<file path="src/rtl/des_ui_pkg.sv">
// Shared definitions for the DES demo board controllers: state codes, chunk
// count and the helpers that map 16-bit switch chunks and display words.
package des_ui_pkg;

    localparam logic [4:0] ST_IDLE       = 5'b00000;
    localparam logic [4:0] ST_IN_KEY     = 5'b00001;
    localparam logic [4:0] ST_IN_CT      = 5'b00010;
    localparam logic [4:0] ST_READY      = 5'b00011;
    localparam logic [4:0] ST_START_CORE = 5'b00100;
    localparam logic [4:0] ST_WAIT_CORE  = 5'b00101;
    localparam logic [4:0] ST_DONE       = 5'b00110;
    localparam logic [4:0] ST_ERROR      = 5'b11111;

    localparam int CHUNKS = 4;

    // Word 0 is the least significant 16 bits, word 3 the most significant.
    function automatic logic [15:0] word_select(input logic [63:0] w, input logic [1:0] sel);
        logic [15:0] r;
        case (sel)
            2'd0:    r = w[15:0];
            2'd1:    r = w[31:16];
            2'd2:    r = w[47:32];
            default: r = w[63:48];
        endcase
        return r;
    endfunction

    // Chunks arrive most significant first: index 0 fills [63:48].
    function automatic logic [63:0] load_chunk(input logic [63:0] w, input logic [1:0] idx,
                                               input logic [15:0] chunk);
        logic [63:0] r;
        r = w;
        case (idx)
            2'd0:    r[63:48] = chunk;
            2'd1:    r[47:32] = chunk;
            2'd2:    r[31:16] = chunk;
            default: r[15:0]  = chunk;
        endcase
        return r;
    endfunction

endpackage

</file>
<file path="src/rtl/btn_edge.sv">
// Two-flop synchronizer plus falling-edge detector for an active-low button;
// emits a single registered press pulse per 1->0 transition.
module btn_edge (
    input  logic clk,
    input  logic rst,
    input  logic btn_n,
    output logic press
);

    logic sync_1;
    logic sync_2;
    logic prev;

    always_ff @(posedge clk) begin
        if (!rst) begin
            sync_1 <= 1'b1;
            sync_2 <= 1'b1;
            prev   <= 1'b1;
            press  <= 1'b0;
        end else begin
            sync_1 <= btn_n;
            sync_2 <= sync_1;
            prev   <= sync_2;
            press  <= prev & ~sync_2;
        end
    end

endmodule

</file>
<file path="src/rtl/seven_segment.sv">
// Hex nibble to seven-segment decoder, active-low segments ordered {g,f,e,d,c,b,a}.
module seven_segment (
    input  logic [3:0] nibble,
    output logic [6:0] seg
);

    always_comb begin
        seg = 7'h7F;
        case (nibble)
            4'h0: seg = 7'h40;
            4'h1: seg = 7'h79;
            4'h2: seg = 7'h24;
            4'h3: seg = 7'h30;
            4'h4: seg = 7'h19;
            4'h5: seg = 7'h12;
            4'h6: seg = 7'h02;
            4'h7: seg = 7'h78;
            4'h8: seg = 7'h00;
            4'h9: seg = 7'h10;
            4'hA: seg = 7'h08;
            4'hB: seg = 7'h03;
            4'hC: seg = 7'h46;
            4'hD: seg = 7'h21;
            4'hE: seg = 7'h06;
            default: seg = 7'h0E;
        endcase
    end

endmodule

</file>
<file path="src/rtl/text_decryption.sv">
// Decrypt-side board controller: collects key and ciphertext from switches,
// runs an external DES core in decrypt mode and displays any 16-bit word.
module text_decryption
    import des_ui_pkg::*;
#(
    parameter int TIMEOUT = 255
) (
    input  logic        clk,
    input  logic        rst,
    input  logic        send_data,
    input  logic [15:0] user_input,
    input  logic        decr_go,
    input  logic [1:0]  select_disp,
    output logic        core_start,
    output logic        core_decrypt,
    output logic [63:0] core_key,
    output logic [63:0] core_din,
    input  logic        core_done,
    input  logic [63:0] core_dout,
    output logic [63:0] msg,
    output logic        busy,
    output logic        error,
    output logic [6:0]  seg7_most,
    output logic [6:0]  seg7_most_2,
    output logic [6:0]  seg7_least_2,
    output logic [6:0]  seg7_least,
    output logic [4:0]  dbg_state
);

    localparam int TW = $clog2(TIMEOUT + 1);

    logic [4:0]    state;
    logic [2:0]    chunk_cnt;
    logic [TW-1:0] tcnt;
    logic          press;
    logic [63:0]   disp_src;
    logic [15:0]   disp_word;

    btn_edge u_btn (
        .clk   (clk),
        .rst   (rst),
        .btn_n (send_data),
        .press (press)
    );

    assign core_decrypt = 1'b1;
    assign dbg_state    = state;

    always_ff @(posedge clk) begin
        if (!rst) begin
            state      <= ST_IDLE;
            core_key   <= '0;
            core_din   <= '0;
            msg        <= '0;
            chunk_cnt  <= '0;
            tcnt       <= '0;
            core_start <= 1'b0;
            busy       <= 1'b0;
            error      <= 1'b0;
        end else begin
            core_start <= 1'b0;
            case (state)
                ST_IDLE: state <= ST_IN_KEY;
                ST_IN_KEY: begin
                    if (press) begin
                        core_key <= load_chunk(core_key, chunk_cnt[1:0], user_input);
                        if (chunk_cnt == 3'(CHUNKS - 1)) begin
                            chunk_cnt <= '0;
                            state     <= ST_IN_CT;
                        end else begin
                            chunk_cnt <= chunk_cnt + 3'd1;
                        end
                    end
                end
                ST_IN_CT: begin
                    if (press) begin
                        core_din <= load_chunk(core_din, chunk_cnt[1:0], user_input);
                        if (chunk_cnt == 3'(CHUNKS - 1)) begin
                            chunk_cnt <= '0;
                            state     <= ST_READY;
                        end else begin
                            chunk_cnt <= chunk_cnt + 3'd1;
                        end
                    end
                end
                ST_READY: begin
                    if (decr_go) begin
                        core_start <= 1'b1;
                        busy       <= 1'b1;
                        state      <= ST_START_CORE;
                    end
                end
                ST_START_CORE: begin
                    tcnt  <= '0;
                    state <= ST_WAIT_CORE;
                end
                ST_WAIT_CORE: begin
                    // A done arriving on the final timeout cycle still counts.
                    if (core_done) begin
                        msg   <= core_dout;
                        busy  <= 1'b0;
                        state <= ST_DONE;
                    end else if (tcnt == TW'(TIMEOUT - 1)) begin
                        busy  <= 1'b0;
                        error <= 1'b1;
                        state <= ST_ERROR;
                    end else begin
                        tcnt <= tcnt + 1'b1;
                    end
                end
                ST_DONE: begin
                    if (press) begin
                        chunk_cnt <= '0;
                        state     <= ST_IN_KEY;
                    end
                end
                ST_ERROR: error <= 1'b1;
                default: begin
                    busy  <= 1'b0;
                    error <= 1'b1;
                    state <= ST_ERROR;
                end
            endcase
        end
    end

    always_comb begin
        disp_src = '0;
        case (state)
            ST_IN_KEY:                   disp_src = core_key;
            ST_IN_CT, ST_READY:          disp_src = core_din;
            ST_START_CORE, ST_WAIT_CORE,
            ST_DONE, ST_ERROR:           disp_src = msg;
            default:                     disp_src = '0;
        endcase
    end

    assign disp_word = word_select(disp_src, select_disp);

    seven_segment u_seg3 (.nibble(disp_word[15:12]), .seg(seg7_most));
    seven_segment u_seg2 (.nibble(disp_word[11:8]),  .seg(seg7_most_2));
    seven_segment u_seg1 (.nibble(disp_word[7:4]),   .seg(seg7_least_2));
    seven_segment u_seg0 (.nibble(disp_word[3:0]),   .seg(seg7_least));

endmodule

</file>
<file path="config.mk">
export PLATFORM = ihp-sg13g2
export DESIGN_NAME = text_decryption
export DESIGN_NICKNAME = d
export VERILOG_FILES = /design/src/rtl/des_ui_pkg.sv /design/src/rtl/btn_edge.sv /design/src/rtl/seven_segment.sv /design/src/rtl/text_decryption.sv
export SDC_FILE = /design/constraint.sdc
export NUM_CORES = 1
export LEC_CHECK = 0
export ABC_AREA = 1
export BUFFER_PORTS_ARGS = -buffer_cell sg13g2_buf_2
export CORE_ASPECT_RATIO = 1.4
export CORE_MARGIN = 24
export CORE_UTILIZATION = 53
export CTS_CLUSTER_DIAMETER = 120
export DETAILED_ROUTE_END_ITERATION = 8
export PLACE_DENSITY = 0.9
export SYNTH_ARGS = -nofsm -noshare
export SYNTH_HDL_FRONTEND = slang
export SYNTH_HIERARCHICAL = 1
export SYNTH_SLANG_ARGS = --single-unit
export TNS_END_PERCENT = 100
</file>
<file path="constraint.sdc">
create_clock -name clk -period 2.05 [get_ports clk]
set_input_delay 0.1025 -clock clk [delete_from_list [all_inputs] [get_ports clk]]
set_output_delay 0.1025 -clock clk [all_outputs]
set_load 0.01 [all_outputs]
</file>
==> results of run 1 <==
-- kinds of logic (layout without fill, tap and decap cells) --
family	after synthesis	count (layout)	synth area share (%)
other cells	2	215	0.0693
flops	214	214	50.1
buf+inv	354	858	12.3
compound gates	550	550	24.4
simple gates	332	332	13.1
-- cell type report --
cell class                      count  area share, %
Multi-Input combinational cell    882           28.6
Inverter                          235           4.81
Timing Repair Buffer              589           20.3
Clock inverter                      1         0.0250
Sequential cell                   214           36.2
Clock buffer                       33           4.78
Tie cell                          215           5.38
-- registers in the layout (all words and copies together) (netlist names) --
signal and flops:
core_din 64, core_key 64, msg 64, tcnt 8, dbg_state 4, chunk_cnt 3
busy 1, core_start 1, error 1, u_btn/press 1, u_btn/prev 1, u_btn/sync_1 1
u_btn/sync_2 1
-- synth_stat cells (7+ instances only) --
cell type,n
a21oi_1,280
a22oi_1,69
buf_1,55
buf_2,39
buf_4,18
dfrbpq_1,214
inv_1,216
inv_2,8
inv_4,7
nand2_1,145
nand2_2,28
nand2b_1,7
nand3_1,32
nor2_1,83
nor2b_1,7
nor3_1,8
nor3_2,7
o21ai_1,200
-- power by group through the flow --
| stage | registers (mW) | logic [mW] | clock network (mW) |
|---|---|---|---|
| after floorplan | 6.01 | 0.894 | 0 |
| after global placement | 6.02 | 1.38 | 0 |
| after detailed placement | 6.03 | 1.43 | 0 |
| after CTS | 5.98 | 1.62 | 3.37 |
| after global routing | 6.00 | 2.12 | 3.52 |
| final | 5.98 | 1.98 | 3.40 |
-- worst max-delay path: cells and delay by family, from the launching register on --
kind,cells,cell delay [ps]
buffers and inverters,6,480
flip-flops,1,210
AND/OR/NAND/NOR,10,770
AO/OA/AOI/OAI,1,130
-- cell usage in the layout (no fill, tap or decap), drive strengths merged --
| cell | n |
|---|---|
| nand3b | 1 |
| and2 | 1 |
| a22oi | 69 |
| nor2 | 89 |
| dfrbpq | 214 |
| inv | 236 |
| nand2 | 173 |
| nor2b | 12 |
| nand3 | 32 |
| tiehi | 215 |
| o21ai | 200 |
| nand2b | 8 |
| a21oi | 281 |
| buf | 579 |
| dlygate4sd3 | 43 |
| nor3 | 15 |
| and3 | 1 |
-- metal layers --
layer	vias to the layer above	part of all wire (%)	GRT usage [%]
Metal2	6279	48	35.4
Metal3	902	41	19.9
Metal4	8	10	2.00
Metal1	6168	-	-
Metal5	-	0.077	0
-- worst max path at each step --
stage | slack, ps | to | cells past startpoint
after floorplan | 490 | seg7_most[3] | 16
after global placement | 140 | seg7_most_2[3] | 15
after detailed placement | -160 | seg7_least_2[1] | 17
after CTS | 0.9 | seg7_most[1] | 15
after global routing | -140 | seg7_most_2[1] | 17
final | 10 | seg7_most[3] | 17
-- timing repair --
item,4_1_cts,5_1_grt
setup buffers,15,48
hold endpoints to repair,43,0
setup endpoints to repair,28,28
resized for setup,47,116
pin swaps,10,65
cloned,0,0
hold buffers,43,0
==> results.py, run 1 <==
metrics = {
    "critical_path": {
        "cpMaxStageDelayCell": "dfrbpq_2",
        "r2r-start": "dbg_state[0]",
        "reg2reg_depth": 9,
        "crit_path_end_kind": "output port",
        "worstPathArrival_ps": 1930,
        "crit_type": "reg -> out",
        "start_kind": "register",
        "crit_chain": "nand2_2 > nor3_2 > nand2b_1 > buf_8 > buf_8 > buf_8 > buf_1 > nand2_1 > a21oi_1 > nor2_1 > nand2_2 > nand2_2 > inv_1 > nand2_1 > nor2b_1 > nand2_1 > buf_2",
        "crit_path_max_incr_delay_ps": 210,
        "cp_max_fo": 8,
        "r2r_slack_ps": 300,
        "crit_required_ps": 1950,
        "worstReg2RegEnd": "msg[35]",
        "critPathLaunch": "dbg_state[1]",
    },
    "sta": {
        "slew_violations": 0,
        "hold_viol": 0,
        "clock.fmax_ghz": 0.491,
        "drv_fanout": 0,
        "finalCritPeriodShare_pct": 99.3,
        "worst_slack_ps": 14.7,
        "tightest_slew_ps": 393,
        "period_needed_ps": 2040,
        "finClkSkew_ps": 14.8,
        "setup_tns_ps": 0,
        "max_slew_margin_pct": 84.3,
        "timing.hold.ws_ps": 13.8,
        "setup_viol": 0,
        "rsz0062_at_grt": "yes",
    },
    "yosys": {
        "synth_cells": 1452,
        "ys_warn_count": 8,
        "synth_area_leaders": "dfrbpq_1, a21oi_1, o21ai_1",
        "synthDistinctLibCells": 29,
        "yosysTopAreaCell": "dfrbpq_1",
        "synth-main-ff-cell": "dfrbpq_1",
        "ys_ff_latch": 214,
        "syn_area_um2": 20900,
        "yosysTopAreaCellShare_pct": 50.1,
        "syn_avg_cell_area_um2": 14.4,
        "yosysSeqAreaShare_pct": 50.1,
    },
    "global_route": {
        "grt_overflow": 0,
        "grt_max_degree": 9,
        "antenna_found_initial": 0,
        "grt_pass1_vias": 11769,
        "grtUsageTotal_pct": 13.8,
        "grt_pass1_wl_mm": 94.6,
    },
    "floorplanning": {
        "ios": 316,
        "die_h_um": 283,
        "die_w_um": 216,
        "dieArea_um2": 61200,
        "nWellTaps": 0,
        "start_util_pct": 54.1,
        "core_um2": 38700,
        "fp-row-count": 61,
    },
    "power_and_ir_drop": {
        "switching_share_pct": 21.4,
        "p_int_mw": 8.94,
        "ir_worst_vdd_mv": 12.6,
        "power_frac_clock_pct": 29.9,
        "switching_power_mw": 2.43,
        "combPwrFrac_pct": 17.4,
        "p_leak_nw": 857,
        "p_total_mw": 11.4,
        "power_frac_seq_pct": 52.7,
        "powerDensity_nw_per_um2": 392,
    },
    "layout": {
        "design_area_um2": 29000,
        "multi_input_area_um2": 8290,
        "insertedDiodeCount": 0,
        "register_area_um2": 10500,
        "final_util_pct": 74.9,
        "synthToLayoutAreaGrowth_pct": 38.5,
        "fill_cells": 1566,
        "final_cells": 2169,
        "fin_nets": 2256,
        "drive_above_1_share_pct": 26.2,
    },
    "min_path": {
        "min_from": "core_dout[36]",
        "min_path_type": "in -> reg",
        "hold_end": "msg[36]",
        "holdPathStages": 3,
    },
    "route": {
        "wl_per_cell_um": 31.6,
        "drc": 0,
        "wl_metal4_mm": 7.12,
        "wl_metal3_mm": 28.2,
        "drt-pass1-iter-count": 5,
        "ant_nets": 0,
        "vias": 13357,
        "drt_iter0_markers": 1406,
        "detail_route.wirelength_mm": 68.6,
        "metal2_length_mm": 33.2,
        "vias_per_cell": 6.16,
    },
    "clock_tree": {
        "cts_root_buf": "buf_8",
        "ctsHtreeMaxLevel": 2,
        "cts_sinks": 214,
        "cts_buffers": 32,
        "path_clk_slew_ps": 30,
        "clock_latency_ps": 310,
        "cts_tree": "done",
        "clockBufferDepth": 3,
    },
    "place": {
        "place_hpwl_mm": 52.4,
        "placed_area_um2": 25600,
        "port_buffers": 314,
        "dp_slack_ps": -159,
        "place.gp.congestion": 0.588,
        "dp.cells": 2031,
    },
    "flow_run": {
        "cap_violations": 0,
    },
    "status": {
        "status": "finished, final reports clean",
    },
}
Power figures use the tool's default switching activity.
==> inputs of run 2 (changes only) <==
- clock period: 2.05 -> 2.2 ns (I/O delays scaled with it)
==> results.py, run 2 (synthesized netlist as in run 1, its figures left out) <==
metrics = {
    "power_and_ir_drop": {
        "combPwrFrac_pct": 14.8,
        "ir_worst_vdd_mv": 10.2,
        "power_frac_seq_pct": 54.4,
        "power_frac_clock_pct": 30.8,
        "powerDensity_nw_per_um2": 370,
        "p_leak_nw": 891,
        "switching_share_pct": 21.4,
        "p_int_mw": 8.05,
        "switching_power_mw": 2.20,
    },
    "route": {
        "drt_iter0_markers": 1275,
        "drc": 0,
        "ant_nets": 0,
        "drt-pass1-iter-count": 5,
        "vias_per_cell": 6.07,
        "vias": 12843,
        "wl_per_cell_um": 30.9,
        "detail_route.wirelength_mm": 65.4,
    },
    "sta": {
        "drv_fanout": 0,
        "finClkSkew_ps": 7.45,
        "hold_viol": 0,
        "setup_viol": 0,
        "rsz0062_at_grt": "yes",
        "slew_violations": 0,
        "max_slew_margin_pct": 84.5,
        "timing.hold.ws_ps": 19.4,
        "tightest_slew_ps": 388,
        "clock.fmax_ghz": 0.468,
        "finalCritPeriodShare_pct": 97.2,
        "period_needed_ps": 2140,
    },
    "min_path": {
        "min_path_type": "in -> reg",
    },
    "layout": {
        "multi_input_area_um2": 8030,
        "largestRegisters": "core_din x64, core_key x64, msg x64",
        "synthToLayoutAreaGrowth_pct": 32.3,
        "fin_nets": 2203,
        "final_cells": 2116,
        "insertedDiodeCount": 0,
        "layout_commonest_cell": "buf_2",
        "design_area_um2": 27700,
        "drive_above_1_share_pct": 23.3,
        "final_cell_mix": "buf_2, a21oi_1, inv_1, tiehi, dfrbpq_1",
        "fill_cells": 1740,
        "final_util_pct": 71.5,
        "register_area_um2": 10500,
    },
    "critical_path": {
        "crit_required_ps": 2090,
        "worstPathArrival_ps": 2030,
        "start_kind": "register",
        "crit_path_end_kind": "output port",
        "crit_path_max_incr_delay_ps": 210,
        "cpMaxStageDelayCell": "dfrbpq_2",
        "cp_max_fo": 8,
        "crit_chain": "inv_2 > nand2_2 > nor2_2 > buf_8 > buf_2 > buf_4 > a22oi_1 > a21oi_1 > nor2_1 > nand2_2 > inv_2 > nor3_1 > nand2b_1 > buf_2",
        "crit_type": "reg -> out",
    },
    "clock_tree": {
        "cts_tree": "done",
        "clock_latency_ps": 300,
        "ctsHtreeMaxLevel": 2,
        "cts_root_buf": "buf_8",
        "path_clk_slew_ps": 30,
        "clockBufferDepth": 3,
        "cts_buffers": 32,
        "cts_sinks": 214,
    },
    "floorplanning": {
        "start_util_pct": 54.1,
        "nWellTaps": 0,
        "die_w_um": 216,
        "fp-row-count": 61,
        "ios": 316,
        "core_um2": 38700,
        "die_h_um": 283,
        "dieArea_um2": 61200,
    },
    "global_route": {
        "antenna_found_initial": 0,
        "grt_max_degree": 9,
        "grt_pass1_wl_mm": 91.7,
        "grt_pass1_vias": 11586,
        "grt_overflow": 0,
        "grtUsageTotal_pct": 13.4,
    },
    "place": {
        "dp.cells": 2023,
        "placed_area_um2": 25400,
        "port_buffers": 314,
        "place.gp.congestion": 0.578,
        "place_hpwl_mm": 51.9,
    },
    "status": {
        "status": "finished, final reports clean",
    },
    "flow_run": {
        "cap_violations": 0,
    },
}
==> run 2: final cells by class <==
type | count | share of cell area, %
multi-input combinational | 882 | 29.0
clock buffer | 33 | 5.01
sequential | 214 | 37.9
tie | 215 | 5.63
inverter | 235 | 5.00
timing repair buffer | 536 | 17.5
clock inverter | 1 | 0.0262
==> run 2: what timing repair did <==
action                                 CTS  global route
pin swaps                                7            20
setup endpoints to repair               28            28
hold buffers                            20             1
endpoints found under the hold margin   20             1
gates resized for setup                 33            28
setup buffers                           13            25
==> run 2: final timing paths <==
kind | endpoint | startpoint | slack [ps] | depth (start not counted)
setup / recovery | seg7_least[5] | dbg_state[2] | 60 | 14
hold / removal | msg[44] | core_dout[44] | 20 | 3
setup reg to reg | core_key[26] | dbg_state[2] | 470 | 10
hold reg to reg | u_btn/sync_2 | u_btn/sync_1 | 270 | 1
==> run 2: stage by stage <==
stage | power, mW | setup WS (ps) | TNS (ps)
2_1_floorplan | 6.44 | 629 | 0
5_1_grt | 10.5 | -53.9 | -416
6_report | 10.3 | 62.6 | 0
4_1_cts | 10.1 | 2.25 | 0
3_3_place_gp | 6.85 | 165 | 0
3_5_place_dp | 6.90 | 23.7 | 0
==> run 2: worst max-delay path, delay by kind of cell, from the launching register on <==
| family | cells | cell delay (ps) |
|---|---|---|
| compound gates | 2 | 290 |
| buf+inv | 6 | 580 |
| flops | 1 | 210 |
| simple gates | 6 | 650 |
==> run 2: power by group through the flow <==
stage                     clock [mW]  sequential (mW)  combinational, mW
after global routing            3.28             5.59               1.64
after global placement             0             5.62               1.23
after CTS                       3.14             5.59               1.36
after detailed placement           0             5.63               1.28
after floorplan                    0             5.60              0.833
final                           3.16             5.58               1.51
==> run 2: layer usage <==
metal | routed length (um) | part of all wire, % | up-vias | global-route usage [%]
Metal4 | 6680 | 10 | 10 | 1.59
Metal1 | - | - | 6057 | -
Metal2 | 31100 | 48 | 5933 | 34.0
Metal5 | 37 | 0.057 | - | 0
Metal3 | 27500 | 42 | 843 | 19.7
==> inputs of run 3 (changes only) <==
- CTS_BUF_LIST: not set -> sg13g2_buf_4 sg13g2_buf_8
==> results.py, run 3 (synthesized netlist as in run 1, its figures left out) <==
metrics = {
    "clock_tree": {
        "cts_buffers": 32,
        "clockBufferDepth": 3,
        "path_clk_slew_ps": 40,
        "cts_root_buf": "buf_8",
        "ctsHtreeMaxLevel": 2,
        "cts_sinks": 214,
        "cts_tree": "done",
        "clock_latency_ps": 280,
    },
    "critical_path": {
        "critPathLaunch": "dbg_state[3]",
        "r2r-start": "dbg_state[3]",
        "crit_end": "seg7_least[5]",
        "worstReg2RegEnd": "core_key[11]",
        "crit_path_end_kind": "output port",
        "r2r_slack_ps": 500,
        "crit_path_max_incr_delay_ps": 200,
        "worstPathArrival_ps": 1980,
        "crit_required_ps": 2090,
        "reg2reg_depth": 10,
        "crit_type": "reg -> out",
        "cp_max_fo": 8,
        "crit_top_cell": "nand2_2",
        "start_kind": "register",
        "crit_chain": "inv_2 > nand2_2 > nor2_2 > buf_8 > buf_2 > buf_4 > a22oi_1 > a21oi_1 > nor2_1 > nand2_2 > buf_1 > nand2_2 > nor3_1 > nand2b_1 > buf_2",
        "cpMaxStageDelayCell": "dfrbpq_2",
    },
    "layout": {
        "insertedDiodeCount": 0,
        "register_area_um2": 10500,
        "layout_commonest_cell": "buf_2",
        "final_cell_mix": "buf_2, a21oi_1, inv_1, tiehi, dfrbpq_1",
        "design_area_um2": 26700,
        "drive_above_1_share_pct": 23.2,
        "multi_input_area_um2": 8000,
        "fill_cells": 1865,
        "synthToLayoutAreaGrowth_pct": 27.6,
        "largestRegisters": "core_din x64, core_key x64, msg x64",
        "fin_nets": 2185,
    },
    "place": {
        "place_hpwl_mm": 51.9,
        "port_buffers": 314,
        "place.gp.congestion": 0.578,
        "placed_area_um2": 25400,
    },
    "route": {
        "detail_route.wirelength_mm": 63.1,
        "ant_nets": 0,
        "wl_per_cell_um": 30.1,
        "drc": 0,
        "vias": 12488,
        "drt-pass1-iter-count": 5,
        "drt_iter0_markers": 1190,
        "vias_per_cell": 5.95,
    },
    "global_route": {
        "grtUsageTotal_pct": 13.0,
        "antenna_found_initial": 0,
        "grt_overflow": 0,
        "grt_pass1_vias": 11469,
        "grt_max_degree": 9,
        "grt_pass1_wl_mm": 89.3,
    },
    "floorplanning": {
        "die_w_um": 216,
        "die_h_um": 283,
        "nWellTaps": 0,
        "ios": 316,
        "start_util_pct": 54.1,
        "dieArea_um2": 61200,
        "fp-row-count": 61,
        "core_um2": 38700,
    },
    "sta": {
        "hold_viol": 0,
        "period_needed_ps": 2090,
        "clock.fmax_ghz": 0.478,
        "finalCritPeriodShare_pct": 95.2,
        "slew_violations": 0,
        "setup_viol": 0,
        "drv_fanout": 0,
        "tightest_slew_ps": 336,
        "finClkSkew_ps": 11.4,
        "setup_tns_ps": 0,
        "max_slew_margin_pct": 86.6,
    },
    "power_and_ir_drop": {
        "combPwrFrac_pct": 15.8,
        "power_frac_seq_pct": 61.2,
        "ir_worst_vdd_mv": 9.37,
        "p_leak_nw": 915,
        "powerDensity_nw_per_um2": 340,
        "p_int_mw": 7.10,
        "switching_power_mw": 1.99,
        "power_frac_clock_pct": 23.0,
        "switching_share_pct": 21.8,
    },
    "status": {
        "status": "finished, final reports clean",
    },
    "min_path": {
        "min_path_type": "in -> reg",
        "min_from": "core_dout[39]",
    },
    "flow_run": {
        "cap_violations": 0,
    },
}
[run 3: stage by stage]
stage                     total power, mW  hold WS, ps  cells  worst slack (ps)  util [%]
after floorplan                      6.44          183   1665               629         -
after global placement               6.85          254   2022               165      65.6
after detailed placement             6.90          260   2023              23.7      65.6
after CTS                            8.97         21.8   2069             0.355      68.1
after global routing                 9.35         14.4   2098             -30.8      69.0
final                                9.09         36.2   2098               106      69.0
[run 3: timing repair]
action                                  in CTS  in global routing
pin swaps                                    3                 20
hold endpoints to repair                     2                  0
setup buffers                               10                 30
gates resized for setup                     22                 29
endpoints found under the setup margin      28                 28
hold buffers                                 2                  0
[run 3: worst min path at each step]
| stage | end | cells after the start |
|---|---|---|
| 6_report | msg[39] | 3 |
| 5_1_grt | msg[46] | 3 |
| 4_1_cts | msg[36] | 3 |
| 3_5_place_dp | u_btn/sync_2 | 1 |
| 3_3_place_gp | u_btn/sync_2 | 1 |
| 2_1_floorplan | u_btn/sync_1 | 1 |
[run 3: area by class of cell]
class	instances	share of cell area, %
inverter	235	5.17
tie	215	5.84
timing repair buffer	518	16.9
sequential	214	39.3
multi-input combinational	882	29.9
clock buffer	33	2.91
clock inverter	1	0.0272
[run 3: routing by layer]
metal	track usage, %	vias to the layer above	wire length, um
Metal3	19.5	705	26900
Metal1	-	6021	-
Metal5	0	-	50
Metal4	1.89	9	6100
Metal2	32.4	5753	30100
[run 3: power groups by stage]
stage                     logic [mW]  clock network, mW  registers [mW]
after CTS                       1.32               2.08            5.57
after floorplan                0.833                  0            5.60
final                           1.44               2.09            5.56
after global placement          1.23                  0            5.62
after detailed placement        1.28                  0            5.63
after global routing            1.57               2.21            5.57
[run 3: worst max-delay path, delay by kind of cell (launching register included)]
kind / cells / cell delay [ps]
AND/OR/NAND/NOR: 7 / 660
buffers and inverters: 6 / 590
AO/OA/AOI/OAI: 2 / 250
flip-flops: 1 / 200
